Note: the PDK is modified. The flow below ran on ASAP7 with modified .lib files, in which the cells' delays, pin capacitances and power were randomly rescaled. The results are therefore not those of the original ASAP7. The other PDK files (.lef, .gds, wire RC) are unchanged.

**src/rtl/pll_lock_controller_if.sv**
```systemverilog
// pll_lock_controller_if: control inputs and status outputs of the PLL lock controller
interface pll_lock_controller_if #(
   parameter int CNT_WIDTH   = 12,
   parameter int RETRY_WIDTH = 3
);
   logic                   startCalibration;
   logic                   autoRecalEnable;
   logic [CNT_WIDTH-1:0]   calibrationTime;
   logic [CNT_WIDTH-1:0]   lockTime;
   logic [CNT_WIDTH-1:0]   lockTimeout;
   logic [3:0]             unlockTolerance;
   logic [RETRY_WIDTH-1:0] maxRetry;
   logic                   instantLock;
   logic                   pllCalibrationEnable;
   logic                   pllCalibrationDone;
   logic                   pllLocked;
   logic                   lossOfLock;
   logic                   lockFail;
   logic [RETRY_WIDTH-1:0] retryCount;
   logic [2:0]             state;
   modport master (
      output startCalibration, autoRecalEnable, calibrationTime, lockTime, lockTimeout,
             unlockTolerance, maxRetry, instantLock,
      input  pllCalibrationEnable, pllCalibrationDone, pllLocked, lossOfLock, lockFail,
             retryCount, state
   );
   modport slave (
      input  startCalibration, autoRecalEnable, calibrationTime, lockTime, lockTimeout,
             unlockTolerance, maxRetry, instantLock,
      output pllCalibrationEnable, pllCalibrationDone, pllLocked, lossOfLock, lockFail,
             retryCount, state
   );
endinterface

```
**src/rtl/pll_lock_controller.sv**
```systemverilog
// pll_lock_controller: PLL calibration sequencing, lock qualification, retry and loss-of-lock supervision
module pll_lock_controller #(
   parameter int CNT_WIDTH   = 12,
   parameter int RETRY_WIDTH = 3,
   parameter int SYNC_STAGES = 2
) (
   input logic clk40Ref,
   input logic asynReset,
   pll_lock_controller_if.slave bus
);
   typedef enum logic [2:0] {IDLE = 3'd0, CALIB = 3'd1, WAITLOCK = 3'd2, LOCKED = 3'd3, FAIL = 3'd4} state_t;
   state_t state_q, state_d;
   logic [SYNC_STAGES-1:0] sync_q;
   logic [CNT_WIDTH-1:0] cal_cnt, lock_cnt, to_cnt, drop_cnt;
   logic [RETRY_WIDTH-1:0] retry_q, retry_d;
   logic lock_sync, start_prev, start_pulse;
   logic done_q, done_d, loss_q, loss_d;
   logic lock_hit, timeout_hit, drop_hit, enter;
   assign lock_sync   = sync_q[SYNC_STAGES-1];
   assign start_pulse = bus.startCalibration & ~start_prev;
   assign lock_hit    = lock_sync && lock_cnt == bus.lockTime;
   assign timeout_hit = to_cnt == bus.lockTimeout;
   assign drop_hit    = !lock_sync && drop_cnt == CNT_WIDTH'(bus.unlockTolerance);
   assign enter       = start_pulse || state_d != state_q;
   assign bus.pllCalibrationEnable = state_q == CALIB;
   assign bus.pllLocked            = state_q == LOCKED;
   assign bus.lockFail             = state_q == FAIL;
   assign bus.pllCalibrationDone   = done_q;
   assign bus.lossOfLock           = loss_q;
   assign bus.retryCount           = retry_q;
   assign bus.state                = state_q;
   // bring the asynchronous lock indication into the clock domain and remember the previous start level
   always_ff @(posedge clk40Ref or posedge asynReset) begin
      if (asynReset) begin
         sync_q     <= '0;
         start_prev <= 1'b0;
      end else begin
         sync_q     <= {sync_q[SYNC_STAGES-2:0], bus.instantLock};
         start_prev <= bus.startCalibration;
      end
   end
   // next state, retry count, done flag and loss pulse; a start pulse overrides everything
   always_comb begin
      state_d = state_q;
      retry_d = retry_q;
      done_d  = done_q;
      loss_d  = 1'b0;
      if (start_pulse) begin
         state_d = CALIB;
         retry_d = '0;
         done_d  = 1'b0;
      end else begin
         case (state_q)
            IDLE, FAIL: ;
            CALIB: if (cal_cnt == bus.calibrationTime) begin
               state_d = WAITLOCK;
               done_d  = 1'b1;
            end
            WAITLOCK: if (lock_hit) begin
               state_d = LOCKED;
               retry_d = '0;
            end else if (timeout_hit) begin
               state_d = retry_q == bus.maxRetry ? FAIL : CALIB;
               retry_d = retry_q == bus.maxRetry ? retry_q : retry_q + 1'b1;
               done_d  = retry_q == bus.maxRetry;
            end
            LOCKED: if (drop_hit) begin
               loss_d  = 1'b1;
               state_d = bus.autoRecalEnable ? CALIB : IDLE;
               done_d  = bus.autoRecalEnable ? 1'b0 : done_q;
            end
            default: state_d = IDLE;
         endcase
      end
   end
   // registered state and status
   always_ff @(posedge clk40Ref or posedge asynReset) begin
      if (asynReset) begin
         state_q <= IDLE;
         retry_q <= '0;
         done_q  <= 1'b0;
         loss_q  <= 1'b0;
      end else begin
         state_q <= state_d;
         retry_q <= retry_d;
         done_q  <= done_d;
         loss_q  <= loss_d;
      end
   end
   // per-state timers, all cleared on any state entry
   always_ff @(posedge clk40Ref or posedge asynReset) begin
      if (asynReset) begin
         cal_cnt  <= '0;
         lock_cnt <= '0;
         to_cnt   <= '0;
         drop_cnt <= '0;
      end else if (enter) begin
         cal_cnt  <= '0;
         lock_cnt <= '0;
         to_cnt   <= '0;
         drop_cnt <= '0;
      end else begin
         cal_cnt  <= cal_cnt + CNT_WIDTH'(state_q == CALIB);
         to_cnt   <= to_cnt + CNT_WIDTH'(state_q == WAITLOCK);
         lock_cnt <= state_q == WAITLOCK ? (lock_sync ? lock_cnt + 1'b1 : '0) : lock_cnt;
         drop_cnt <= state_q == LOCKED ? (lock_sync ? '0 : drop_cnt + 1'b1) : drop_cnt;
      end
   end
endmodule

```
**src/flat_wrapper.sv**
```systemverilog
// flat-port wrapper written by rule: the top's interface ports become plain ports
module pll_lock_controller_flat 
#(
   parameter int CNT_WIDTH   = 12,
   parameter int RETRY_WIDTH = 3,
   parameter int SYNC_STAGES = 2
)
  (clk40Ref, asynReset, bus_startCalibration, bus_autoRecalEnable, bus_calibrationTime, bus_lockTime, bus_lockTimeout, bus_unlockTolerance, bus_maxRetry, bus_instantLock, bus_pllCalibrationEnable, bus_pllCalibrationDone, bus_pllLocked, bus_lossOfLock, bus_lockFail, bus_retryCount, bus_state);
  pll_lock_controller_if #(.CNT_WIDTH(CNT_WIDTH), .RETRY_WIDTH(RETRY_WIDTH)) bus_i ();
  input logic clk40Ref;
  input logic asynReset;
  input wire logic [$bits(bus_i.startCalibration)-1:0] bus_startCalibration;
  input wire logic [$bits(bus_i.autoRecalEnable)-1:0] bus_autoRecalEnable;
  input wire logic [$bits(bus_i.calibrationTime)-1:0] bus_calibrationTime;
  input wire logic [$bits(bus_i.lockTime)-1:0] bus_lockTime;
  input wire logic [$bits(bus_i.lockTimeout)-1:0] bus_lockTimeout;
  input wire logic [$bits(bus_i.unlockTolerance)-1:0] bus_unlockTolerance;
  input wire logic [$bits(bus_i.maxRetry)-1:0] bus_maxRetry;
  input wire logic [$bits(bus_i.instantLock)-1:0] bus_instantLock;
  output wire logic [$bits(bus_i.pllCalibrationEnable)-1:0] bus_pllCalibrationEnable;
  output wire logic [$bits(bus_i.pllCalibrationDone)-1:0] bus_pllCalibrationDone;
  output wire logic [$bits(bus_i.pllLocked)-1:0] bus_pllLocked;
  output wire logic [$bits(bus_i.lossOfLock)-1:0] bus_lossOfLock;
  output wire logic [$bits(bus_i.lockFail)-1:0] bus_lockFail;
  output wire logic [$bits(bus_i.retryCount)-1:0] bus_retryCount;
  output wire logic [$bits(bus_i.state)-1:0] bus_state;
  assign bus_i.startCalibration = bus_startCalibration;
  assign bus_i.autoRecalEnable = bus_autoRecalEnable;
  assign bus_i.calibrationTime = bus_calibrationTime;
  assign bus_i.lockTime = bus_lockTime;
  assign bus_i.lockTimeout = bus_lockTimeout;
  assign bus_i.unlockTolerance = bus_unlockTolerance;
  assign bus_i.maxRetry = bus_maxRetry;
  assign bus_i.instantLock = bus_instantLock;
  assign bus_pllCalibrationEnable = bus_i.pllCalibrationEnable;
  assign bus_pllCalibrationDone = bus_i.pllCalibrationDone;
  assign bus_pllLocked = bus_i.pllLocked;
  assign bus_lossOfLock = bus_i.lossOfLock;
  assign bus_lockFail = bus_i.lockFail;
  assign bus_retryCount = bus_i.retryCount;
  assign bus_state = bus_i.state;
  pll_lock_controller #(.CNT_WIDTH(CNT_WIDTH), .RETRY_WIDTH(RETRY_WIDTH), .SYNC_STAGES(SYNC_STAGES)) u_core (.clk40Ref(clk40Ref), .asynReset(asynReset), .bus(bus_i));
endmodule
```
**config.mk**
```make
export PLATFORM = asap7
export DESIGN_NAME = pll_lock_controller_flat
export DESIGN_NICKNAME = d
export VERILOG_FILES = /design/src/rtl/pll_lock_controller_if.sv /design/src/rtl/pll_lock_controller.sv /design/src/flat_wrapper.sv
export SDC_FILE = /design/constraint.sdc
export NUM_CORES = 1
export LEC_CHECK = 0
export ABC_AREA = 1
export BC_NLDM_LIB_FILES = /design/modified/asap7sc7p5t_AO_RVT_FF_nldm_211120.lib /design/modified/asap7sc7p5t_INVBUF_RVT_FF_nldm_220122.lib /design/modified/asap7sc7p5t_OA_RVT_FF_nldm_211120.lib /design/modified/asap7sc7p5t_SIMPLE_RVT_FF_nldm_211120.lib /design/modified/asap7sc7p5t_SEQ_RVT_FF_nldm_220123.lib
export BUFFER_PORTS_ARGS = -buffer_cell BUFx3_ASAP7_75t_R
export CAP_MARGIN = 20
export CORE_MARGIN = 1
export CORE_UTILIZATION = 28
export CORNER = BC
export CTS_CLUSTER_SIZE = 8
export DETAILED_ROUTE_END_ITERATION = 7
export MAX_ROUTING_LAYER = M5
export PLACE_DENSITY_LB_ADDON = 0.3
export SETUP_SLACK_MARGIN = 10.0
export SLEW_MARGIN = 20
export SYNTH_ARGS = -nofsm -noshare
export SYNTH_HDL_FRONTEND = slang
export SYNTH_SLANG_ARGS = --single-unit
export TNS_END_PERCENT = 1
```
**constraint.sdc**
```tcl
# times in ps, capacitances in fF
create_clock -name clk40Ref -period 330 [get_ports clk40Ref]
set_input_delay 66 -clock clk40Ref [delete_from_list [all_inputs] [get_ports clk40Ref]]
set_output_delay 66 -clock clk40Ref [all_outputs]
set_load 2 [all_outputs]
```
**asap7_excerpts/config.mk**
```make
# Some lines of asap7/config.mk
# A value set with ?= is a default, which the design's own settings replace.
export DONT_USE_CELLS          = *x1p*_ASAP7* *xp*_ASAP7*
export DONT_USE_CELLS          += SDF* ICG*
export MIN_ROUTING_LAYER       ?= M2
export MIN_CLK_ROUTING_LAYER   ?= M4
export MAX_ROUTING_LAYER       ?= M7
```
**asap7_excerpts/tech.lef**
```lef
# Some lines of asap7/lef/asap7_tech_1x_201209.lef
LAYER M1
  TYPE ROUTING ;
  DIRECTION VERTICAL ;
  PITCH 0.036 ;
  WIDTH 0.018 ;
END M1
LAYER M2
  TYPE ROUTING ;
  DIRECTION HORIZONTAL ;
  WIDTH 0.018 ;
  PITCH 0.045 0.036 ;
END M2
LAYER M3
  TYPE ROUTING ;
  DIRECTION VERTICAL ;
  PITCH 0.036 ;
  WIDTH 0.018 ;
END M3
LAYER M4
  TYPE ROUTING ;
  DIRECTION HORIZONTAL ;
  PITCH 0.048 ;
  WIDTH 0.024 ;
END M4
LAYER M5
  TYPE ROUTING ;
  DIRECTION VERTICAL ;
  PITCH 0.048 ;
  WIDTH 0.024 ;
END M5
LAYER M6
  TYPE ROUTING ;
  DIRECTION HORIZONTAL ;
  PITCH 0.064 ;
  WIDTH 0.032 ;
END M6
LAYER M7
  TYPE ROUTING ;
  DIRECTION VERTICAL ;
  PITCH 0.064 ;
  WIDTH 0.032 ;
  TYPE ROUTING ;
  DIRECTION VERTICAL ;
END M7
# Some lines of asap7/lef/asap7sc7p5t_28_R_1x_220121a.lef
SITE asap7sc7p5t
  CLASS CORE ;
  SIZE 0.054 BY 0.270 ;
END asap7sc7p5t
```
**asap7_excerpts/setRC.tcl**
```tcl
# Some lines of asap7/setRC.tcl
# kohm/um and fF/um, for estimates until the routed wires are extracted.
set_layer_rc -layer M2 -resistance 4.62311E-02 -capacitance 1.84542E-01
set_layer_rc -layer M3 -resistance 3.63251E-02 -capacitance 1.53955E-01
set_layer_rc -layer M4 -resistance 2.03083E-02 -capacitance 1.89434E-01
set_layer_rc -layer M5 -resistance 1.93005E-02 -capacitance 1.71593E-01
set_layer_rc -layer M6 -resistance 1.18619E-02 -capacitance 1.76146E-01
set_layer_rc -layer M7 -resistance 1.25311E-02 -capacitance 1.47030E-01
set_wire_rc -signal -resistance 3.23151E-02 -capacitance 1.73323E-01
set_wire_rc -clock -resistance 5.13971E-02 -capacitance 1.44549E-01
```
**asap7_excerpts/modified/cells.lib**
```liberty
/* modified .lib: these are not the original PDK's values */
/* An excerpt, not the whole library; the values are the modified ones that the flow read. Cells:
   for some kinds of gate, the type with the most total area after synthesis of run 1. It also
   covers part of the worst setup path after layout of run 1. Some of that path's arcs have their
   delay table, with only the index points near the path's slews and loads. The other tables are
   samples, cut to their first index points. All files have the units and conditions of the first.
   Everything else is left out. */
/* /design/modified/asap7sc7p5t_AO_RVT_FF_nldm_211120.lib (modified) */
library (asap7sc7p5t_AO_RVT_FF_nldm_211120) {
  delay_model : table_lookup;
  capacitive_load_unit (1,ff);
  leakage_power_unit : "1pW";
  time_unit : "1ps";
  voltage_unit : "1V";
  nom_voltage : 0.77;
  lu_table_template (delay_template_7x7_x1) {
    variable_1 : input_net_transition;
    variable_2 : total_output_net_capacitance;
  }
  power_lut_template (power_template_7x7_x1) {
    variable_1 : input_transition_time;
    variable_2 : total_output_net_capacitance;
  }
  cell (AOI211x1_ASAP7_75t_R) {
    area : 0.17496;
    leakage_power () {
      value : 62.2533;
    }
    pin (Y) {
      direction : output;
      function : "(!A1 * !B * !C) + (!A2 * !B * !C)";
      internal_power () {
        related_pin : "C";
        when : "(!A1 * !A2 * !B)";
        rise_power (power_template_7x7_x1) {
          index_1 ("5, 10, 20");
          index_2 ("0.72, 1.44, 2.88");
          values ( \
            "0.29135, 0.29643, 0.301006", \
            "0.284851, 0.288301, 0.293017", \
            "0.283547, 0.285073, 0.290451" \
          );
        }
      }
    }
    pin (A1) {
      direction : input;
      capacitance : 0.622724;
    }
    pin (A2) {
      direction : input;
      capacitance : 0.67796;
    }
    pin (B) {
      direction : input;
      capacitance : 0.66305;
    }
    pin (C) {
      direction : input;
      capacitance : 0.720582;
    }
  }
  cell (AOI21x1_ASAP7_75t_R) {
    area : 0.11664;
    pin (Y) {
      direction : output;
      function : "(!A1 * !B) + (!A2 * !B)";
      timing () {
        related_pin : "A2";
        timing_sense : negative_unate;
        timing_type : combinational;
        cell_rise (delay_template_7x7_x1) {
          index_1 ("10, 20");
          index_2 ("11.52, 23.04");
          values ( \
            "25.0609, 45.1659", \
            "26.7535, 46.848" \
          );
        }
      }
    }
    pin (A1) {
      direction : input;
      capacitance : 0.843057;
    }
    pin (A2) {
      direction : input;
      capacitance : 0.741044;
    }
    pin (B) {
      direction : input;
      capacitance : 0.844302;
    }
  }
}
/* /design/modified/asap7sc7p5t_INVBUF_RVT_FF_nldm_220122.lib (modified) */
library (asap7sc7p5t_INVBUF_RVT_FF_nldm_211120) {
  lu_table_template (delay_template_7x7_x1) {
    variable_1 : input_net_transition;
    variable_2 : total_output_net_capacitance;
  }
  cell (BUFx2_ASAP7_75t_R) {
    area : 0.0729;
    leakage_power () {
      value : 200.921;
    }
    pin (Y) {
      direction : output;
      function : "A";
    }
    pin (A) {
      direction : input;
      capacitance : 0.450093;
    }
  }
  cell (BUFx3_ASAP7_75t_R) {
    area : 0.08748;
    pin (Y) {
      direction : output;
      function : "A";
      timing () {
        related_pin : "A";
        timing_sense : positive_unate;
        timing_type : combinational;
        cell_fall (delay_template_7x7_x1) {
          index_1 ("20, 40, 80");
          index_2 ("11.52, 23.04");
          values ( \
            "19.2462, 25.9673", \
            "22.8924, 29.6454", \
            "27.9847, 34.7897" \
          );
        }
      }
    }
    pin (A) {
      direction : input;
      capacitance : 0.54094;
    }
  }
  cell (INVx1_ASAP7_75t_R) {
    area : 0.04374;
    leakage_power () {
      value : 87.4114;
    }
    pin (Y) {
      direction : output;
      function : "!A";
    }
    pin (A) {
      direction : input;
      capacitance : 0.55381;
    }
  }
  cell (INVx5_ASAP7_75t_R) {
    area : 0.10206;
    pin (Y) {
      direction : output;
      function : "!A";
      timing () {
        related_pin : "A";
        timing_sense : negative_unate;
        timing_type : combinational;
        cell_fall (delay_template_7x7_x1) {
          index_1 ("40, 80");
          index_2 ("2.88, 5.76, 11.52");
          values ( \
            "6.47848, 9.04258, 12.9686", \
            "7.92433, 11.3352, 16.6269" \
          );
        }
      }
    }
    pin (A) {
      direction : input;
      capacitance : 2.61502;
    }
  }
}
/* /design/modified/asap7sc7p5t_OA_RVT_FF_nldm_211120.lib (modified) */
library (asap7sc7p5t_OA_RVT_FF_nldm_211120) {
  lu_table_template (delay_template_7x7_x1) {
    variable_1 : input_net_transition;
    variable_2 : total_output_net_capacitance;
  }
  cell (OAI21x1_ASAP7_75t_R) {
    area : 0.11664;
    leakage_power () {
      value : 161.171;
    }
    pin (Y) {
      direction : output;
      function : "(!A1 * !A2) + (!B)";
      timing () {
        related_pin : "A1";
        timing_sense : negative_unate;
        timing_type : combinational;
        cell_rise (delay_template_7x7_x1) {
          index_1 ("5, 10, 20");
          index_2 ("0.72, 1.44, 2.88");
          values ( \
            "6.328, 7.91823, 10.995", \
            "7.5775, 9.14278, 12.229", \
            "9.66278, 11.5988, 14.9047" \
          );
        }
      }
    }
    pin (A1) {
      direction : input;
      capacitance : 1.15247;
    }
    pin (A2) {
      direction : input;
      capacitance : 1.0034;
    }
    pin (B) {
      direction : input;
      capacitance : 1.28237;
    }
  }
}
/* /design/modified/asap7sc7p5t_SIMPLE_RVT_FF_nldm_211120.lib (modified) */
library (asap7sc7p5t_SIMPLE_RVT_FF_nldm_250407) {
  lu_table_template (delay_template_7x7) {
    variable_1 : input_net_transition;
    variable_2 : total_output_net_capacitance;
  }
  power_lut_template (power_template_7x7) {
    variable_1 : input_transition_time;
    variable_2 : total_output_net_capacitance;
  }
  cell (AND3x1_ASAP7_75t_R) {
    area : 0.08748;
    cell_leakage_power : 151.533;
    leakage_power () {
      value : 151.533;
    }
    pin (Y) {
      direction : output;
      function : "(A * B * C)";
      timing () {
        related_pin : "A";
        timing_sense : positive_unate;
        timing_type : combinational;
        cell_rise (delay_template_7x7) {
          index_1 ("5, 10, 20");
          index_2 ("0.72, 1.44");
          values ( \
            "15.8741, 18.454", \
            "17.1396, 19.7052", \
            "19.6481, 22.2272" \
          );
        }
      }
    }
    pin (A) {
      direction : input;
      capacitance : 0.450792;
    }
    pin (B) {
      direction : input;
      capacitance : 0.422588;
    }
    pin (C) {
      direction : input;
      capacitance : 0.445338;
    }
  }
  cell (NAND2x1_ASAP7_75t_R) {
    area : 0.08748;
    cell_leakage_power : 95.6599;
    leakage_power () {
      value : 95.6599;
    }
    pin (Y) {
      direction : output;
      function : "(!A) + (!B)";
    }
    pin (A) {
      direction : input;
      capacitance : 1.00345;
    }
    pin (B) {
      direction : input;
      capacitance : 1.00491;
    }
  }
  cell (NAND2x2_ASAP7_75t_R) {
    area : 0.1458;
    pin (Y) {
      direction : output;
      function : "(!A) + (!B)";
      timing () {
        related_pin : "B";
        timing_sense : negative_unate;
        timing_type : combinational;
        cell_rise (delay_template_7x7) {
          index_1 ("20, 40, 80");
          index_2 ("2.88, 5.76, 11.52");
          values ( \
            "13.2241, 17.7664, 25.7346", \
            "17.4451, 23.4073, 32.7466", \
            "23.6623, 31.4907, 43.7637" \
          );
        }
      }
    }
    pin (A) {
      direction : input;
      capacitance : 1.95215;
    }
    pin (B) {
      direction : input;
      capacitance : 2.06624;
    }
  }
  cell (NOR2x1_ASAP7_75t_R) {
    area : 0.08748;
    cell_leakage_power : 116.976;
    leakage_power () {
      value : 116.976;
    }
    pin (Y) {
      direction : output;
      function : "(!A * !B)";
    }
    pin (A) {
      direction : input;
      capacitance : 0.827974;
    }
    pin (B) {
      direction : input;
      capacitance : 0.839184;
    }
  }
  cell (NOR2x2_ASAP7_75t_R) {
    area : 0.1458;
    pin (Y) {
      direction : output;
      function : "(!A * !B)";
      timing () {
        related_pin : "A";
        timing_sense : negative_unate;
        timing_type : combinational;
        cell_fall (delay_template_7x7) {
          index_1 ("40, 80");
          index_2 ("2.88, 5.76");
          values ( \
            "21.8511, 28.3754", \
            "28.4072, 36.9924" \
          );
        }
      }
    }
    pin (A) {
      direction : input;
      capacitance : 1.60232;
    }
    pin (B) {
      direction : input;
      capacitance : 1.6922;
    }
  }
  cell (OR3x1_ASAP7_75t_R) {
    area : 0.08748;
    pin (Y) {
      direction : output;
      function : "(A) + (B) + (C)";
      timing () {
        related_pin : "C";
        timing_sense : positive_unate;
        timing_type : combinational;
        cell_fall (delay_template_7x7) {
          index_1 ("10, 20");
          index_2 ("1.44, 2.88");
          values ( \
            "17.3989, 20.5926", \
            "18.6671, 21.8623" \
          );
        }
      }
    }
    pin (A) {
      direction : input;
      capacitance : 0.522956;
    }
    pin (B) {
      direction : input;
      capacitance : 0.49055;
    }
    pin (C) {
      direction : input;
      capacitance : 0.517014;
    }
  }
  cell (OR4x1_ASAP7_75t_R) {
    area : 0.10206;
    cell_leakage_power : 131.117;
    leakage_power () {
      value : 131.117;
    }
    pin (Y) {
      direction : output;
      function : "(A) + (B) + (C) + (D)";
    }
    pin (A) {
      direction : input;
      capacitance : 0.525544;
    }
    pin (B) {
      direction : input;
      capacitance : 0.490916;
    }
    pin (C) {
      direction : input;
      capacitance : 0.489867;
    }
    pin (D) {
      direction : input;
      capacitance : 0.504354;
    }
  }
  cell (TIEHIx1_ASAP7_75t_R) {
    area : 0.04374;
    cell_leakage_power : 1.54807;
    leakage_power () {
      value : 1.54807;
    }
    pin (H) {
      direction : output;
      function : "1";
    }
  }
  cell (XNOR2x2_ASAP7_75t_R) {
    area : 0.16038;
    cell_leakage_power : 333.428;
    leakage_power () {
      value : 333.428;
    }
    pin (Y) {
      direction : output;
      function : "(A * B) + (!A * !B)";
      timing () {
        related_pin : "A";
        timing_sense : non_unate;
        timing_type : combinational;
        cell_rise (delay_template_7x7) {
          index_1 ("5, 10, 20");
          index_2 ("1.44, 2.88, 5.76");
          values ( \
            "14.3074, 15.8719, 18.6807", \
            "15.1046, 16.6728, 19.4788", \
            "16.4999, 18.0661, 20.8794" \
          );
        }
      }
      internal_power () {
        related_pin : "B";
        rise_power (power_template_7x7) {
          index_1 ("5, 10, 20");
          index_2 ("1.44, 2.88");
          values ( \
            "1.15313, 1.17133", \
            "1.14212, 1.15923", \
            "1.13544, 1.15289" \
          );
        }
      }
    }
    pin (A) {
      direction : input;
      capacitance : 0.887437;
    }
    pin (B) {
      direction : input;
      capacitance : 0.831759;
    }
  }
}
/* /design/modified/asap7sc7p5t_SEQ_RVT_FF_nldm_220123.lib (modified) */
library (asap7sc7p5t_SEQ_RVT_FF_nldm_220123) {
  lu_table_template (delay_template_7x7) {
    variable_1 : input_net_transition;
    variable_2 : total_output_net_capacitance;
  }
  power_lut_template (passive_power_template_7x1) {
    variable_1 : input_transition_time;
  }
  cell (DFFASRHQNx1_ASAP7_75t_R) {
    area : 0.37908;
    leakage_power () {
      value : 242.152;
    }
    pin (QN) {
      direction : output;
      function : "IQN";
      timing () {
        related_pin : "CLK";
        timing_sense : non_unate;
        timing_type : rising_edge;
        cell_rise (delay_template_7x7) {
          index_1 ("10, 20, 40");
          index_2 ("2.88, 5.76, 11.52");
          values ( \
            "32.5267, 39.1064, 50.3264", \
            "34.3679, 40.9497, 52.1655", \
            "37.0392, 43.6204, 54.8317" \
          );
        }
      }
    }
    pin (CLK) {
      direction : input;
      capacitance : 0.483026;
      internal_power () {
        when : "(!D * !RESETN * !SETN * !QN)";
        rise_power (passive_power_template_7x1) {
          index_1 ("5, 10");
          values ( \
            "0.22746, 0.224169" \
          );
        }
      }
    }
    pin (D) {
      direction : input;
      capacitance : 0.598492;
    }
    pin (RESETN) {
      direction : input;
      capacitance : 0.770793;
    }
    pin (SETN) {
      direction : input;
      capacitance : 1.11788;
    }
    ff (IQN,IQNN) {
      clear : "!SETN";
      clocked_on : "CLK";
      next_state : "!D";
      preset : "!RESETN";
    }
  }
}
```
The following results are with the modified .lib, not the original.
**Word-level counts from Yosys, hierarchy flattened**

Cells that the tools add are included.

- Flip-flop bits (word level): 59
- Input port bits: 48
- Output and inout bits: 11

- Add/subtract/negate cells: 5
- Eq/ne operators: 16
- Mux-type cells: 31
- Bitwise logic cells: 2
- Reduce and logical (&&, ||, !) cells: 13

Operator list:

| kind | number |
|---|---|
| 12-bit 2-to-1 mux | 8 |
| 12-bit equality test | 3 |
| 3-bit 2-to-1 mux | 11 |
| 12-bit by 1-bit adder with 12-bit output | 2 |
| 12-bit by 1-bit adder with 12-bit output (second input constant) | 2 |
| 12-bit by 4-bit equality test with 1-bit output | 1 |
| 3-bit by 1-bit != test with 1-bit output (second input constant) | 4 |
| 3-bit case mux with 4 select lines | 1 |
| 1-bit 2-to-1 mux | 10 |
| 3-bit by 2-bit equality test with 1-bit output (second input constant) | 2 |
| 3-bit by 2-bit != test with 1-bit output (second input constant) | 2 |
| 6-bit AND reduction | 1 |
| 2-bit nonzero test | 3 |
| 4-bit nonzero test | 1 |
| 3-bit by 1-bit adder with 3-bit output (second input constant) | 1 |
| 3-bit by 1-bit equality test with 1-bit output (second input constant) | 1 |
| 3-bit equality test | 1 |
| 3-bit equality test (second input constant) | 1 |
| 3-bit zero test | 1 |
| 3-bit != test | 1 |
| 1-bit case mux with 3 select lines | 1 |
| 3-bit AND reduction | 1 |
| 3-bit nonzero test | 1 |
| 1-bit logical AND | 2 |
| 5 further kinds | 5 |

**Longest topological paths before layout**

Gate-level depths: netlist of run 1.

- Depth after elaboration: 9
- Mapped depth: 15

**Worst setup path before layout of run 1**

No wires, ideal clock.

- Kind: in2reg
- Start point: input bus_calibrationTime[10]
- End point: register u_core.drop_cnt[5]
- Library setup time: 10.1 ps
- Arrival: 195.7 ps
- Required time: 319.9 ps
- Setup slack: 124.2 ps
- Stages on the path: 13
- Buffers on the path: 2
- Path through: XNOR2x2 -> NOR2x1 -> NAND2x1 -> INVx1 -> AO31x2 -> NAND2x1 -> AND2x2 -> INVx1 -> AOI21x1 -> NAND2x2 -> BUFx6f -> BUFx12f -> AOI211x1

- Cells in the longest elaborated chain, start to end: 7

RTL lines:

| item | RTL line | RTL |
|---|---|---|
| start, declared | flat_wrapper.sv:14 | `input wire logic [$bits(bus_i.calibrationTime)-1:0] bus_calibrationTime;` |
| 12-bit equality test (*) | pll_lock_controller.sv:55 | `CALIB: if (cal_cnt == bus.calibrationTime) begin` |
| 3-bit 2-to-1 mux (*) | pll_lock_controller.sv:55 |  |
| 3-bit case mux with 4 select lines (*) | pll_lock_controller.sv:53 | `case (state_q)` |
| 3-bit 2-to-1 mux (*) | pll_lock_controller.sv:48 | `if (start_pulse) begin` |
| 3-bit != test (*) | pll_lock_controller.sv:24 | `assign enter = start_pulse \|\| state_d != state_q;` |
| 1-bit logical OR (*) | pll_lock_controller.sv:24 |  |
| 12-bit 2-to-1 mux or 2-bit nonzero test (tied branches) | -- |  |
| end signal, assigned | pll_lock_controller.sv:106 | `drop_cnt <= state_q == LOCKED ? (lock_sync ? '0 : drop_cnt + 1'b1) : drop_cnt;` |
| end, declared | pll_lock_controller.sv:14 | `logic [CNT_WIDTH-1:0] cal_cnt, lock_cnt, to_cnt, drop_cnt;` |

Mark *: on every way between the ends. The rest lies on a longest branch, timed or not.
A chain may end at the register's enable or synchronous reset.

**Worst setup path in the final report of run 1**

- Start point: register u_core.state_q[1], in the netlist u_core.bus.state[1]
- End point: register u_core.lock_cnt[3]

- Cells in the longest elaborated chain, start to end: 7

RTL lines:

| item | RTL line | RTL |
|---|---|---|
| start, declared | pll_lock_controller.sv:12 | `state_t state_q, state_d;` |
| start signal, assigned | pll_lock_controller.sv:84 | `state_q <= state_d;` |
| 3-bit equality test (tied with other cells) | pll_lock_controller.sv:53 |  |
| 2-bit OR reduction or 3-bit 2-to-1 mux (tied branches) | pll_lock_controller.sv:53, pll_lock_controller.sv:59 |  |
| 3-bit case mux with 4 select lines | pll_lock_controller.sv:53 |  |
| 3-bit 2-to-1 mux | pll_lock_controller.sv:48 |  |
| 3-bit != test | pll_lock_controller.sv:24 |  |
| 1-bit logical OR | pll_lock_controller.sv:24 |  |
| 12-bit 2-to-1 mux or 2-bit nonzero test (tied branches) | -- |  |
| end signal, assigned | pll_lock_controller.sv:105 | `lock_cnt <= state_q == WAITLOCK ? (lock_sync ? lock_cnt + 1'b1 : '0) : lock_cnt;` |
| end, declared | pll_lock_controller.sv:14 |  |

Parallel ways exist; a longest one is shown, timed or not.

**Use of the excerpt's cells after synthesis of run 1**

Cells by type:

| library cell | number | area (sq um) |
|---|---|---|
| DFFASRHQNx1 | 59 | 22.366 |
| XNOR2x2 | 35 | 5.613 |
| AOI211x1 | 27 | 4.724 |
| NAND2x1 | 48 | 4.199 |
| OR4x1 | 37 | 3.776 |
| INVx1 | 80 | 3.499 |
| AOI21x1 | 19 | 2.216 |
| NOR2x1 | 23 | 2.012 |
| AND3x1 | 21 | 1.837 |
| OAI21x1 | 13 | 1.516 |
| BUFx2 | 16 | 1.166 |
| OR3x1 | 4 | 0.350 |
| NAND2x2 | 2 | 0.292 |
| NOR2x2 | 1 | 0.146 |
| INVx5 | 1 | 0.102 |
| BUFx3 | 1 | 0.087 |
| TIEHIx1 | 1 | 0.044 |
| other types (19) | 93 | 12.233 |
| total | 481 | 66.179 |

**Slew, load and delay along the final worst setup path of run 1**

Loads are pin plus wire capacitance. Wire resistance can move a delay away from a plain table lookup.

- Kind: reg2reg
- Clock arrival at the launching flip-flop: 32.0 ps

Arc by arc:

| library cell | arc | edges | input wire delay (ps) | input transition (ps) | fanout | output load (fF) | arc delay (ps) | output arrival (ps) |
|---|---|---|---|---|---|---|---|---|
| DFFASRHQNx1 | CLK->QN | rise->rise | 0.0 | 11.0 | 12 | 11.04 | 48.0 | 80.0 |
| NOR2x2 | A->Y | rise->fall | 3.4 | 54.4 | 6 | 5.17 | 29.9 | 113.3 |
| NAND2x2 | B->Y | fall->rise | 0.3 | 35.2 | 10 | 10.03 | 28.2 | 141.8 |
| INVx5 | A->Y | rise->fall | 1.0 | 43.6 | 9 | 8.17 | 10.5 | 153.3 |
| AO21x1 | A1->Y | fall->fall | 1.1 | 15.4 | 1 | 0.93 | 12.4 | 166.7 |
| AOI21x1 | B->Y | fall->rise | 0.1 | 5.9 | 1 | 1.05 | 6.0 | 172.8 |
| NAND2x1 | B->Y | rise->fall | 0.0 | 8.2 | 3 | 1.66 | 8.1 | 180.9 |
| OR3x1 | C->Y | fall->fall | 0.1 | 10.9 | 2 | 1.68 | 17.9 | 199.0 |
| AOI21x1 | A2->Y | fall->rise | 0.2 | 10.8 | 19 | 12.70 | 25.4 | 224.6 |
| NAND2x2 | B->Y | rise->fall | 0.7 | 57.4 | 17 | 15.49 | 32.3 | 257.6 |
| BUFx3 | A->Y | fall->fall | 5.2 | 54.3 | 13 | 13.28 | 24.6 | 287.4 |
| AOI211x1 | C->Y | fall->rise | 2.1 | 21.9 | 1 | 0.66 | 8.6 | 298.1 |

- Arrival: 298.1 ps
- Required time: 351.8 ps
- Setup slack: 53.7 ps

The following results are with the modified .lib, not the original.
==> results.sh, run 1 <==
export IMPL_run_status="complete, no violations"
export IMPL_finalWeightedCongestion=0.5980
export IMPL_global_route_usage_over_all_layers=0.07566
export IMPL_reg2reg_depth=11
export IMPL_post_cts_resize_count=0
export IMPL_area_after_detailed_placement_um2=75.60
export IMPL_max_clock_path_buffers=2
export IMPL_first_global_vias=4407
export IMPL_critical_path_required_ps=352
export IMPL_hold_ws_ps=20.77
export IMPL_die_x_um=17.37
export IMPL_endpoint_type_of_the_worst_setup_path="flip-flop"
export IMPL_yosysSeqAreaShare=0.3380
export IMPL_postCtsSetupBuffers=0
export IMPL_p_leak_nw=74.21
export IMPL_via_per_inst=6.578
export IMPL_final_min_clock_period_ps=276.3
export IMPL_hold_path_depth=1
export IMPL_tritoncts_num_sinks=59
export IMPL_combPwrFrac=0.267
export IMPL_slew_viol_final=0
export IMPL_h_tree_levels=3
export IMPL_wl_m4_um=83
export IMPL_clock_fmax_ghz=3.619
export IMPL_overflow=0
export IMPL_timing_critical_path_from_type="flip-flop"
export IMPL_layout_nets=640
export IMPL_drt_first_pass_iters=3
export IMPL_worstSetupPathType="reg2reg"
export IMPL_synth_ff_latch_count=59
export IMPL_max_slew_margin=0.6528
export IMPL_top_cells_by_area_in_the_synthesized_netlist="DFFASRHQNx1_ASAP7_75t_R 34%, XNOR2x2_ASAP7_75t_R 8.5%, AOI211x1_ASAP7_75t_R 7.1%"
export IMPL_core_area_um2=231.9
export IMPL_cell_type_contributing_the_most_total_cell_area_after_synthesis="DFFASRHQNx1_ASAP7_75t_R"
export IMPL_worst_pin_slew_ps=111.1
export IMPL_routed_wire_length_per_instance_um=1.992
export IMPL_share_of_cells_above_drive_strength_1=0.2848
export IMPL_finalCritPeriodShare=0.8373
export IMPL_design_area_um2=77.26
export IMPL_distinct_cell_type_count_after_synthesis=36
export IMPL_dominantRegCellSynth="DFFASRHQNx1_ASAP7_75t_R"
export IMPL_detailroute_wirelength_m3_um=679
export IMPL_timing_hold_worst_endpoint="u_core.sync_q[1]$_DFF_PP0_"
export IMPL_grt_pass1_wl_mm=2.250
export IMPL_arrival_time_of_the_worst_setup_path_ps=298
export IMPL_hp_class="reg2reg"
export IMPL_worstHoldStart="u_core.sync_q[0]$_DFF_PP0_"
export IMPL_hold_violation_total_from_the_final_report=0
export IMPL_hpwl_mm=1.096
export IMPL_finalClockSkew_ps=3.164
export IMPL_reg_area_um2=22.37
export IMPL_gr_usage_m2=0.1369
export IMPL_vdd_ir_drop_worst_mv=1.872
export IMPL_ys_warnings_count=1
export IMPL_tritoncts_num_buffers=9
export IMPL_globalRoutem3Util=0.1126
export IMPL_ios=59
export IMPL_switching_power_mw=0.1653
export IMPL_ant_nets=0
export IMPL_power_report_internal_total_mw=0.2792
export IMPL_cts_tree="built"
export IMPL_synth_area_per_cell_um2=0.1376
export IMPL_multiInputGateArea_um2=38.21
export IMPL_gr_max_usage_layer="M2"
export IMPL_power_density_relative_to_cell_area_nw_per_um2=5754
export IMPL_cts_clk_slew_worst_paths_ps=11
export IMPL_cts_root_buffer_cell="BUFx4_ASAP7_75t_R"
export IMPL_drtIter0Drc=86
export IMPL_groute_layer_m4_usage=0.01674
export IMPL_mappedNetlistArea_um2=66.18
export IMPL_grt_max_degree=60
export IMPL_path_max_fanout=19
export IMPL_cap_violations=0
export IMPL_seqPwrFrac=0.293
export IMPL_tns_ps=0
export IMPL_clock_latency_ps=34
export IMPL_layout_filler_cells=1124
export IMPL_rrSetupSlack_ps=54
export IMPL_reg2reg_to="u_core.lock_cnt[3]$_DFFE_PP0P_"
export IMPL_antenna_diode_instance_count=0
export IMPL_y_dimension_of_the_die_um=17.37
export IMPL_row_cnt=56
export IMPL_drt_total_wl_mm=1.412
export IMPL_synth_cells=481
export IMPL_synth_largest_type_area_fraction=0.3380
export IMPL_power_switching_share=0.3719
export IMPL_synthToLayoutAreaGrowth_pct=16.74
export IMPL_port_buffers=58
export IMPL_die_area_um2=301.8
export IMPL_async_reset_ff_frac=1.000
export IMPL_drc=0
export IMPL_vias=4664
export IMPL_power_frac_clock=0.440
export IMPL_sum_of_routed_wire_segments_on_m2_um=602
export IMPL_holdBufCountCts=0
export IMPL_rsz_0062_raised_after_global_routing="false"
export IMPL_utilization=0.3332
export IMPL_critical_path_reg2reg_startpoint="u_core.bus.state[1]$_DFF_PP0_"
export IMPL_setup_viol=0
export IMPL_floorplan_initialDensity=0.2854
cells in the final DEF (no fill, tap or decap), types with 4 or more instances in the layout:
master	count
TIEHIx1_ASAP7_75t_R	59
AOI211x1_ASAP7_75t_R	27
OA21x2_ASAP7_75t_R	6
BUFx3_ASAP7_75t_R	62
AOI22x1_ASAP7_75t_R	7
AOI21x1_ASAP7_75t_R	19
OR3x1_ASAP7_75t_R	4
OAI21x1_ASAP7_75t_R	13
AO21x1_ASAP7_75t_R	10
OR4x1_ASAP7_75t_R	37
INVx1_ASAP7_75t_R	80
DFFASRHQNx1_ASAP7_75t_R	59
XOR2x2_ASAP7_75t_R	26
BUFx4_ASAP7_75t_R	12
XNOR2x2_ASAP7_75t_R	35
OR5x1_ASAP7_75t_R	10
AND3x1_ASAP7_75t_R	21
NOR2x1_ASAP7_75t_R	23
NAND2x1_ASAP7_75t_R	48
OR2x2_ASAP7_75t_R	7
AND2x2_ASAP7_75t_R	8
Yosys cell counts (all sizes together) (6+ instances only):
cell,number
OR5,10
OR4,37
AND2,8
AO21,10
NOR2,24
AOI22,7
XNOR2,35
OAI21,13
AOI21,19
BUF,20
OR2,7
XOR2,26
OA21,6
NAND2,50
AOI211,27
DFFASRHQN,59
AND3,21
INV,82
through the flow:
stage	cells	setup WS, ps	total power [mW]
4_1_cts	709	57.36	0.4461
5_1_grt	709	39.43	0.4634
2_1_floorplan	539	124.2	0.2217
3_5_place_dp	693	58.70	0.2513
3_3_place_gp	693	62.41	0.2510
6_report	709	53.69	0.4446
power groups by stage:
| stage | sequential, mW | combinational [mW] | clock, mW |
|---|---|---|---|
| after floorplan | 0.129 | 0.0922 | 0 |
| after global placement | 0.132 | 0.119 | 0 |
| after detailed placement | 0.133 | 0.119 | 0 |
| after CTS | 0.130 | 0.119 | 0.197 |
| after global routing | 0.131 | 0.125 | 0.207 |
| final | 0.130 | 0.119 | 0.196 |
worst max-delay path, cell delays in order (launching register included):
cell and delay (ps):
DFFASRHQNx1_ASAP7_75t_R 48, NOR2x2_ASAP7_75t_R 30, NAND2x2_ASAP7_75t_R 28, INVx5_ASAP7_75t_R 11, AO21x1_ASAP7_75t_R 12, AOI21x1_ASAP7_75t_R 6, NAND2x1_ASAP7_75t_R 8, OR3x1_ASAP7_75t_R 18
AOI21x1_ASAP7_75t_R 25, NAND2x2_ASAP7_75t_R 32, BUFx3_ASAP7_75t_R 25, AOI211x1_ASAP7_75t_R 9
flip-flops by register name, indices dropped and copies added, names as in the netlist:
register and flops:
u_core.cal_cnt 12, u_core.lock_cnt 12, u_core.sync_q 2, u_core.bus.retryCount 3
u_core.bus.state 3, u_core.to_cnt 12, u_core.drop_cnt 12, u_core.bus.lossOfLock 1
u_core.bus.pllCalibrationDone 1, u_core.start_prev 1
kinds of logic (layout without fill, tap and decap cells):
group,after synthesis,after routing,share of synthesized area
XOR/XNOR,61,61,0.1478
AO/OA/AOI/OAI,92,92,0.1904
flip-flops,59,59,0.3380
other,1,59,0.0006609
buffers and inverters,102,160,0.08394
AND/OR/NAND/NOR,166,166,0.2393
worst max path at each step:
stage | depth (start not counted) | slack (ps) | from | end
finish | 11 | 54 | u_core.bus.state[1]$_DFF_PP0_ | u_core.lock_cnt[3]$_DFFE_PP0P_
global placement | 11 | 62 | u_core.bus.state[1]$_DFF_PP0_ | u_core.to_cnt[11]$_DFF_PP0_
global route | 11 | 39 | u_core.bus.state[1]$_DFF_PP0_ | u_core.lock_cnt[2]$_DFFE_PP0P_
CTS | 11 | 57 | u_core.bus.state[1]$_DFF_PP0_ | u_core.lock_cnt[4]$_DFFE_PP0P_
floorplan | 13 | 124 | bus_calibrationTime[10] | u_core.drop_cnt[5]$_DFFE_PP0P_
detailed placement | 11 | 59 | u_core.bus.state[1]$_DFF_PP0_ | u_core.lock_cnt[5]$_DFFE_PP0P_
routing by layer:
| metal | up-vias | share of wire |
|---|---|---|
| M1 | 1778 | - |
| M2 | 2643 | 0.43 |
| M3 | 196 | 0.48 |
| M4 | 47 | 0.059 |
| M5 | 0 | 0.033 |
| M6 | 0 | 0 |
| M7 | - | 0 |
final cells by class:
cell class,count,area share
clock buffer,14,0.01963
clock inverter,2,0.001887
inverter,82,0.04850
multi-input combinational,319,0.4946
sequential,59,0.2895
tap,112,0.04227
tie,59,0.03340
timing repair buffer,62,0.07020
No activity file was read; power rests on OpenSTA's default activity.
==> run 2: changes to the inputs <==
==> constraint.sdc (replaced) <==
# times in ps, capacitances in fF
create_clock -name clk40Ref -period 270 [get_ports clk40Ref]
set_input_delay 54 -clock clk40Ref [delete_from_list [all_inputs] [get_ports clk40Ref]]
set_output_delay 54 -clock clk40Ref [all_outputs]
set_load 2 [all_outputs]
The following results are with the modified .lib, not the original.
==> results.sh, run 2 (same netlist as run 1, synthesis figures left out) <==
export IMPL_clock_fmax_ghz=4.417
export IMPL_antenna_diode_instance_count=0
export IMPL_clock_latency_ps=33
export IMPL_port_buffers=58
export IMPL_y_dimension_of_the_die_um=17.37
export IMPL_floorplan_initialDensity=0.2854
export IMPL_layout_nets=643
export IMPL_synthToLayoutAreaGrowth_pct=17.40
export IMPL_holdBufCountCts=0
export IMPL_rrSetupSlack_ps=44
export IMPL_vias=4642
export IMPL_worstSetupPathType="reg2reg"
export IMPL_h_tree_levels=3
export IMPL_mostFrequentLayoutCells="80 x INVx1_ASAP7_75t_R, 64 x BUFx3_ASAP7_75t_R, 59 x DFFASRHQNx1_ASAP7_75t_R, 59 x TIEHIx1_ASAP7_75t_R, 48 x NAND2x1_ASAP7_75t_R"
export IMPL_power_density_relative_to_cell_area_nw_per_um2=7146
export IMPL_slew_viol_final=0
export IMPL_finalClockSkew_ps=1.860
export IMPL_drtIter0Drc=126
export IMPL_hold_violation_total_from_the_final_report=0
export IMPL_final_min_clock_period_ps=226.4
export IMPL_layout_commonest_cell="INVx1_ASAP7_75t_R"
export IMPL_via_per_inst=6.520
export IMPL_max_clock_path_buffers=2
export IMPL_arrival_time_of_the_worst_setup_path_ps=255
export IMPL_place_worst_setup_slack_ps=47.94
export IMPL_grt_max_degree=60
export IMPL_tritoncts_num_sinks=59
export IMPL_die_x_um=17.37
export IMPL_die_area_um2=301.8
export IMPL_max_slew_margin=0.6540
export IMPL_grt_pass1_wl_mm=2.253
export IMPL_detailroute_wirelength_m3_um=686
export IMPL_global_route_usage_over_all_layers=0.07666
export IMPL_postCtsSetupBuffers=0
export IMPL_overflow=0
export IMPL_endpoint_type_of_the_worst_setup_path="flip-flop"
export IMPL_rsz_0062_raised_after_global_routing="false"
export IMPL_worst_pin_slew_ps=110.7
export IMPL_p_leak_nw=75.60
export IMPL_fin_cells=712
export IMPL_cts_clk_slew_worst_paths_ps=11
export IMPL_setup_viol=0
export IMPL_share_of_cells_above_drive_strength_1=0.2883
export IMPL_vdd_ir_drop_worst_mv=2.151
export IMPL_drc=0
export IMPL_drt_first_pass_iters=4
export IMPL_cts_root_buffer_cell="BUFx4_ASAP7_75t_R"
export IMPL_ios=59
export IMPL_timing_critical_path_from_type="flip-flop"
export IMPL_area_after_detailed_placement_um2=75.92
export IMPL_drt_total_wl_mm=1.420
export IMPL_post_cts_resize_count=0
export IMPL_row_cnt=56
export IMPL_finalCritPeriodShare=0.8386
export IMPL_layout_setup_ws_ps=43.59
export IMPL_dpl_cell_count=696
export IMPL_design_area_um2=77.70
export IMPL_finalWeightedCongestion=0.6335
export IMPL_ant_nets=0
export IMPL_run_status="complete, no violations"
export IMPL_tritoncts_num_buffers=9
export IMPL_utilization=0.3351
export IMPL_cts_tree="built"
export IMPL_cap_violations=0
export IMPL_path_max_fanout=17
export IMPL_wl_m4_um=80
export IMPL_routed_wire_length_per_instance_um=1.994
export IMPL_first_global_vias=4406
export IMPL_hp_class="in2reg"
export IMPL_core_area_um2=231.9
export IMPL_hpwl_mm=1.103
export IMPL_tns_ps=0
export IMPL_sum_of_routed_wire_segments_on_m2_um=598
export IMPL_critical_path_required_ps=298
run 2: cell types whose count changed in the layout (fill, tap and decap cells not counted), sizes merged:
| cell | change |
|---|---|
| BUF | +4 |
| INV | -1 |
run 2: power breakdown:
part / switching (mW) / internal (mW)
clock: 0.115 / 0.135
combinational: 0.0684 / 0.0785
sequential: 0.0157 / 0.143
run 2: worst paths after layout:
kind / start / to / cells past startpoint
worst max register to register: u_core.bus.state[2]$_DFF_PP0_ / u_core.drop_cnt[9]$_DFFE_PP0P_ / 13
max in group asynchronous: asynReset / u_core.lock_cnt[10]$_DFFE_PP0P_ / 3
worst min register to register: u_core.sync_q[0]$_DFF_PP0_ / u_core.sync_q[1]$_DFF_PP0_ / 1
worst max-delay path: u_core.bus.state[2]$_DFF_PP0_ / u_core.drop_cnt[9]$_DFFE_PP0P_ / 13
worst min-delay path: bus_instantLock / u_core.sync_q[0]$_DFF_PP0_ / 1
min in group asynchronous: asynReset / u_core.to_cnt[2]$_DFF_PP0_ / 3
run 2: through the flow:
stage,hold slack (ps),total power [mW]
2_1_floorplan,20.43,0.2709
3_3_place_gp,21.06,0.3071
3_5_place_dp,21.03,0.3075
4_1_cts,19.05,0.5608
5_1_grt,18.21,0.5796
6_report,20.76,0.5552
run 2: worst max-delay path: stages, from the launching register on:
cell,delay [ps]
DFFASRHQNx1_ASAP7_75t_R,44
INVx8_ASAP7_75t_R,9
NOR2x2_ASAP7_75t_R,16
NAND2x2_ASAP7_75t_R,25
INVx5_ASAP7_75t_R,10
AO21x1_ASAP7_75t_R,12
AOI21x1_ASAP7_75t_R,6
NAND2x1_ASAP7_75t_R,8
AND2x2_ASAP7_75t_R,15
INVx1_ASAP7_75t_R,7
AOI21x1_ASAP7_75t_R,8
NAND2x2_ASAP7_75t_R,24
BUFx6f_ASAP7_75t_R,19
NOR2x1_ASAP7_75t_R,11
run 2: final cells by class:
type                       instances  area, um^2
fill                            1118       154.2
multi-input combinational        319       38.21
sequential                        59       22.37
timing repair buffer              65       5.745
inverter                          82       3.747
tap                              112       3.266
tie                               59       2.581
clock buffer                      15       1.706
clock inverter                     1     0.07290
run 2: per-layer routing:
| layer | vias to the layer above | share of wire | track usage |
|---|---|---|---|
| M1 | 1784 | - | - |
| M2 | 2607 | 0.42 | 0.1398 |
| M3 | 206 | 0.48 | 0.1119 |
| M4 | 45 | 0.056 | 0.01453 |
| M5 | 0 | 0.038 | 0.02255 |
| M6 | 0 | 0 | - |
| M7 | - | 0 | - |
==> run 3: changes to the inputs <==
==> constraint.sdc (replaced) <==
# times in ps, capacitances in fF
create_clock -name clk40Ref -period 210 [get_ports clk40Ref]
set_input_delay 42 -clock clk40Ref [delete_from_list [all_inputs] [get_ports clk40Ref]]
set_output_delay 42 -clock clk40Ref [all_outputs]
set_load 2 [all_outputs]
The following results are with the modified .lib, not the original.
==> results.sh, run 3 (same netlist as run 1, synthesis figures left out) <==
export IMPL_path_max_fanout=19
export IMPL_endpoint_type_of_the_worst_setup_path="flip-flop"
export IMPL_wl_m4_um=81
export IMPL_reg2reg_to="u_core.lock_cnt[2]$_DFFE_PP0P_"
export IMPL_setup_viol=0
export IMPL_layout_commonest_cell="INVx1_ASAP7_75t_R"
export IMPL_critical_path_reg2reg_startpoint="u_core.bus.state[2]$_DFF_PP0_"
export IMPL_sum_of_routed_wire_segments_on_m2_um=613
export IMPL_rrSetupSlack_ps=16
export IMPL_hold_violation_total_from_the_final_report=0
export IMPL_y_dimension_of_the_die_um=17.37
export IMPL_share_of_cells_above_drive_strength_1=0.3011
export IMPL_antenna_diode_instance_count=0
export IMPL_hold_path_depth=1
export IMPL_vdd_ir_drop_worst_mv=3.933
export IMPL_max_slew_margin=0.7439
export IMPL_detailroute_wirelength_m3_um=682
export IMPL_ant_nets=0
export IMPL_arrival_time_of_the_worst_setup_path_ps=217
export IMPL_rsz_0062_raised_after_global_routing="false"
export IMPL_post_cts_resize_count=0
export IMPL_overflow=0
export IMPL_worstSetupPathType="reg2reg"
export IMPL_first_global_vias=4454
export IMPL_floorplan_initialDensity=0.2854
export IMPL_die_x_um=17.37
export IMPL_clock_fmax_ghz=5.167
export IMPL_run_status="complete, no violations"
export IMPL_layout_filler_cells=1103
export IMPL_h_tree_levels=3
export IMPL_hpwl_mm=1.113
export IMPL_hp_class="in2reg"
export IMPL_mostFrequentLayoutCells="80 x INVx1_ASAP7_75t_R, 73 x BUFx3_ASAP7_75t_R, 59 x DFFASRHQNx1_ASAP7_75t_R, 59 x TIEHIx1_ASAP7_75t_R, 48 x NAND2x1_ASAP7_75t_R"
export IMPL_critical_path_required_ps=233
export IMPL_row_cnt=56
export IMPL_cts_root_buffer_cell="BUFx4_ASAP7_75t_R"
export IMPL_timing_critical_path_from_type="flip-flop"
export IMPL_grt_max_degree=29
export IMPL_cp_endpoint="u_core.lock_cnt[2]$_DFFE_PP0P_"
export IMPL_drt_first_pass_iters=3
export IMPL_layout_nets=654
export IMPL_worst_pin_slew_ps=81.95
export IMPL_die_area_um2=301.8
export IMPL_postCtsSetupBuffers=0
export IMPL_finalWeightedCongestion=0.6277
export IMPL_reg2reg_depth=12
export IMPL_via_per_inst=6.461
export IMPL_power_density_relative_to_cell_area_nw_per_um2=9440
export IMPL_cap_violations=0
export IMPL_vias=4671
export IMPL_synthToLayoutAreaGrowth_pct=19.30
export IMPL_ios=59
export IMPL_holdBufCountCts=0
export IMPL_drtIter0Drc=126
export IMPL_clock_latency_ps=33
export IMPL_p_leak_nw=79.59
export IMPL_global_route_usage_over_all_layers=0.07572
export IMPL_routed_wire_length_per_instance_um=1.968
export IMPL_tns_ps=0
export IMPL_worstSetupStartpoint="u_core.bus.state[2]$_DFF_PP0_"
export IMPL_tritoncts_num_buffers=9
export IMPL_max_clock_path_buffers=2
export IMPL_core_area_um2=231.9
export IMPL_finalCritPeriodShare=0.9215
export IMPL_tritoncts_num_sinks=59
export IMPL_port_buffers=58
export IMPL_cts_clk_slew_worst_paths_ps=12
export IMPL_drc=0
export IMPL_grt_pass1_wl_mm=2.244
export IMPL_final_min_clock_period_ps=193.5
export IMPL_finalClockSkew_ps=2.264
export IMPL_slew_viol_final=0
export IMPL_utilization=0.3405
export IMPL_cts_tree="built"
export IMPL_drt_total_wl_mm=1.423
==> run 3: worst min-delay path by stage <==
stage	from	end	slack, ps
after CTS	bus_instantLock	u_core.sync_q[0]$_DFF_PP0_	7
final	bus_instantLock	u_core.sync_q[0]$_DFF_PP0_	8
after global routing	bus_instantLock	u_core.sync_q[0]$_DFF_PP0_	7
after floorplan	u_core.sync_q[0]$_DFF_PP0_	u_core.sync_q[1]$_DFF_PP0_	20
after detailed placement	u_core.sync_q[0]$_DFF_PP0_	u_core.sync_q[1]$_DFF_PP0_	21
after global placement	u_core.sync_q[0]$_DFF_PP0_	u_core.sync_q[1]$_DFF_PP0_	21
==> run 3: routing by layer <==
metal,GRT usage,share of wire,vias to the layer above
M3,0.1125,0.48,199
M7,-,0,-
M4,0.01453,0.057,45
M1,-,-,1806
M2,0.1388,0.43,2621
M6,-,0,0
M5,0.01866,0.032,0
==> run 3: stage by stage <==
step                      setup WS, ps  power, mW  cells  instance area, um^2  hold WS (ps)
after floorplan                  17.83     0.3483    539                68.72         20.43
after global placement           16.72     0.3997    705                76.82         20.66
after detailed placement         15.34     0.4000    705                76.82         20.73
after CTS                        15.19     0.7504    721                78.78         7.320
after global routing             10.65     0.7757    723                78.95         6.538
final                            16.48     0.7453    723                78.95         8.369
==> run 3: cell type report <==
cell class	count	area [um^2]	share of cell area
tie cells	59	2.581	0.03269
clock inverters	4	0.2916	0.003693
inverters	82	3.747	0.04746
multi-input cells	319	38.21	0.4840
flip-flops and latches	59	22.37	0.2833
repair buffers	76	6.823	0.08643
well taps	112	3.266	0.04137
clock buffers	12	1.662	0.02105
==> run 3: where the power goes <==
part / leakage [nW] / switching [mW] / internal [mW] / total, mW
Clock: 3.79 / 0.163 / 0.187 / 0.350
Combinational: 68.2 / 0.0885 / 0.104 / 0.192
Sequential: 7.62 / 0.0201 / 0.183 / 0.203
==> run 3: worst max-delay path: stages, from the launching register on <==
cell                     delay [ps]
DFFASRHQNx1_ASAP7_75t_R          37
INVx8_ASAP7_75t_R                 8
NOR2x2_ASAP7_75t_R               14
NAND2x2_ASAP7_75t_R              17
INVx5_ASAP7_75t_R                 8
AO21x1_ASAP7_75t_R               12
AOI21x1_ASAP7_75t_R               6
NAND2x1_ASAP7_75t_R               8
OR3x1_ASAP7_75t_R                18
AOI21x1_ASAP7_75t_R              10
NAND2x2_ASAP7_75t_R              12
BUFx6f_ASAP7_75t_R               14
AOI211x1_ASAP7_75t_R              9
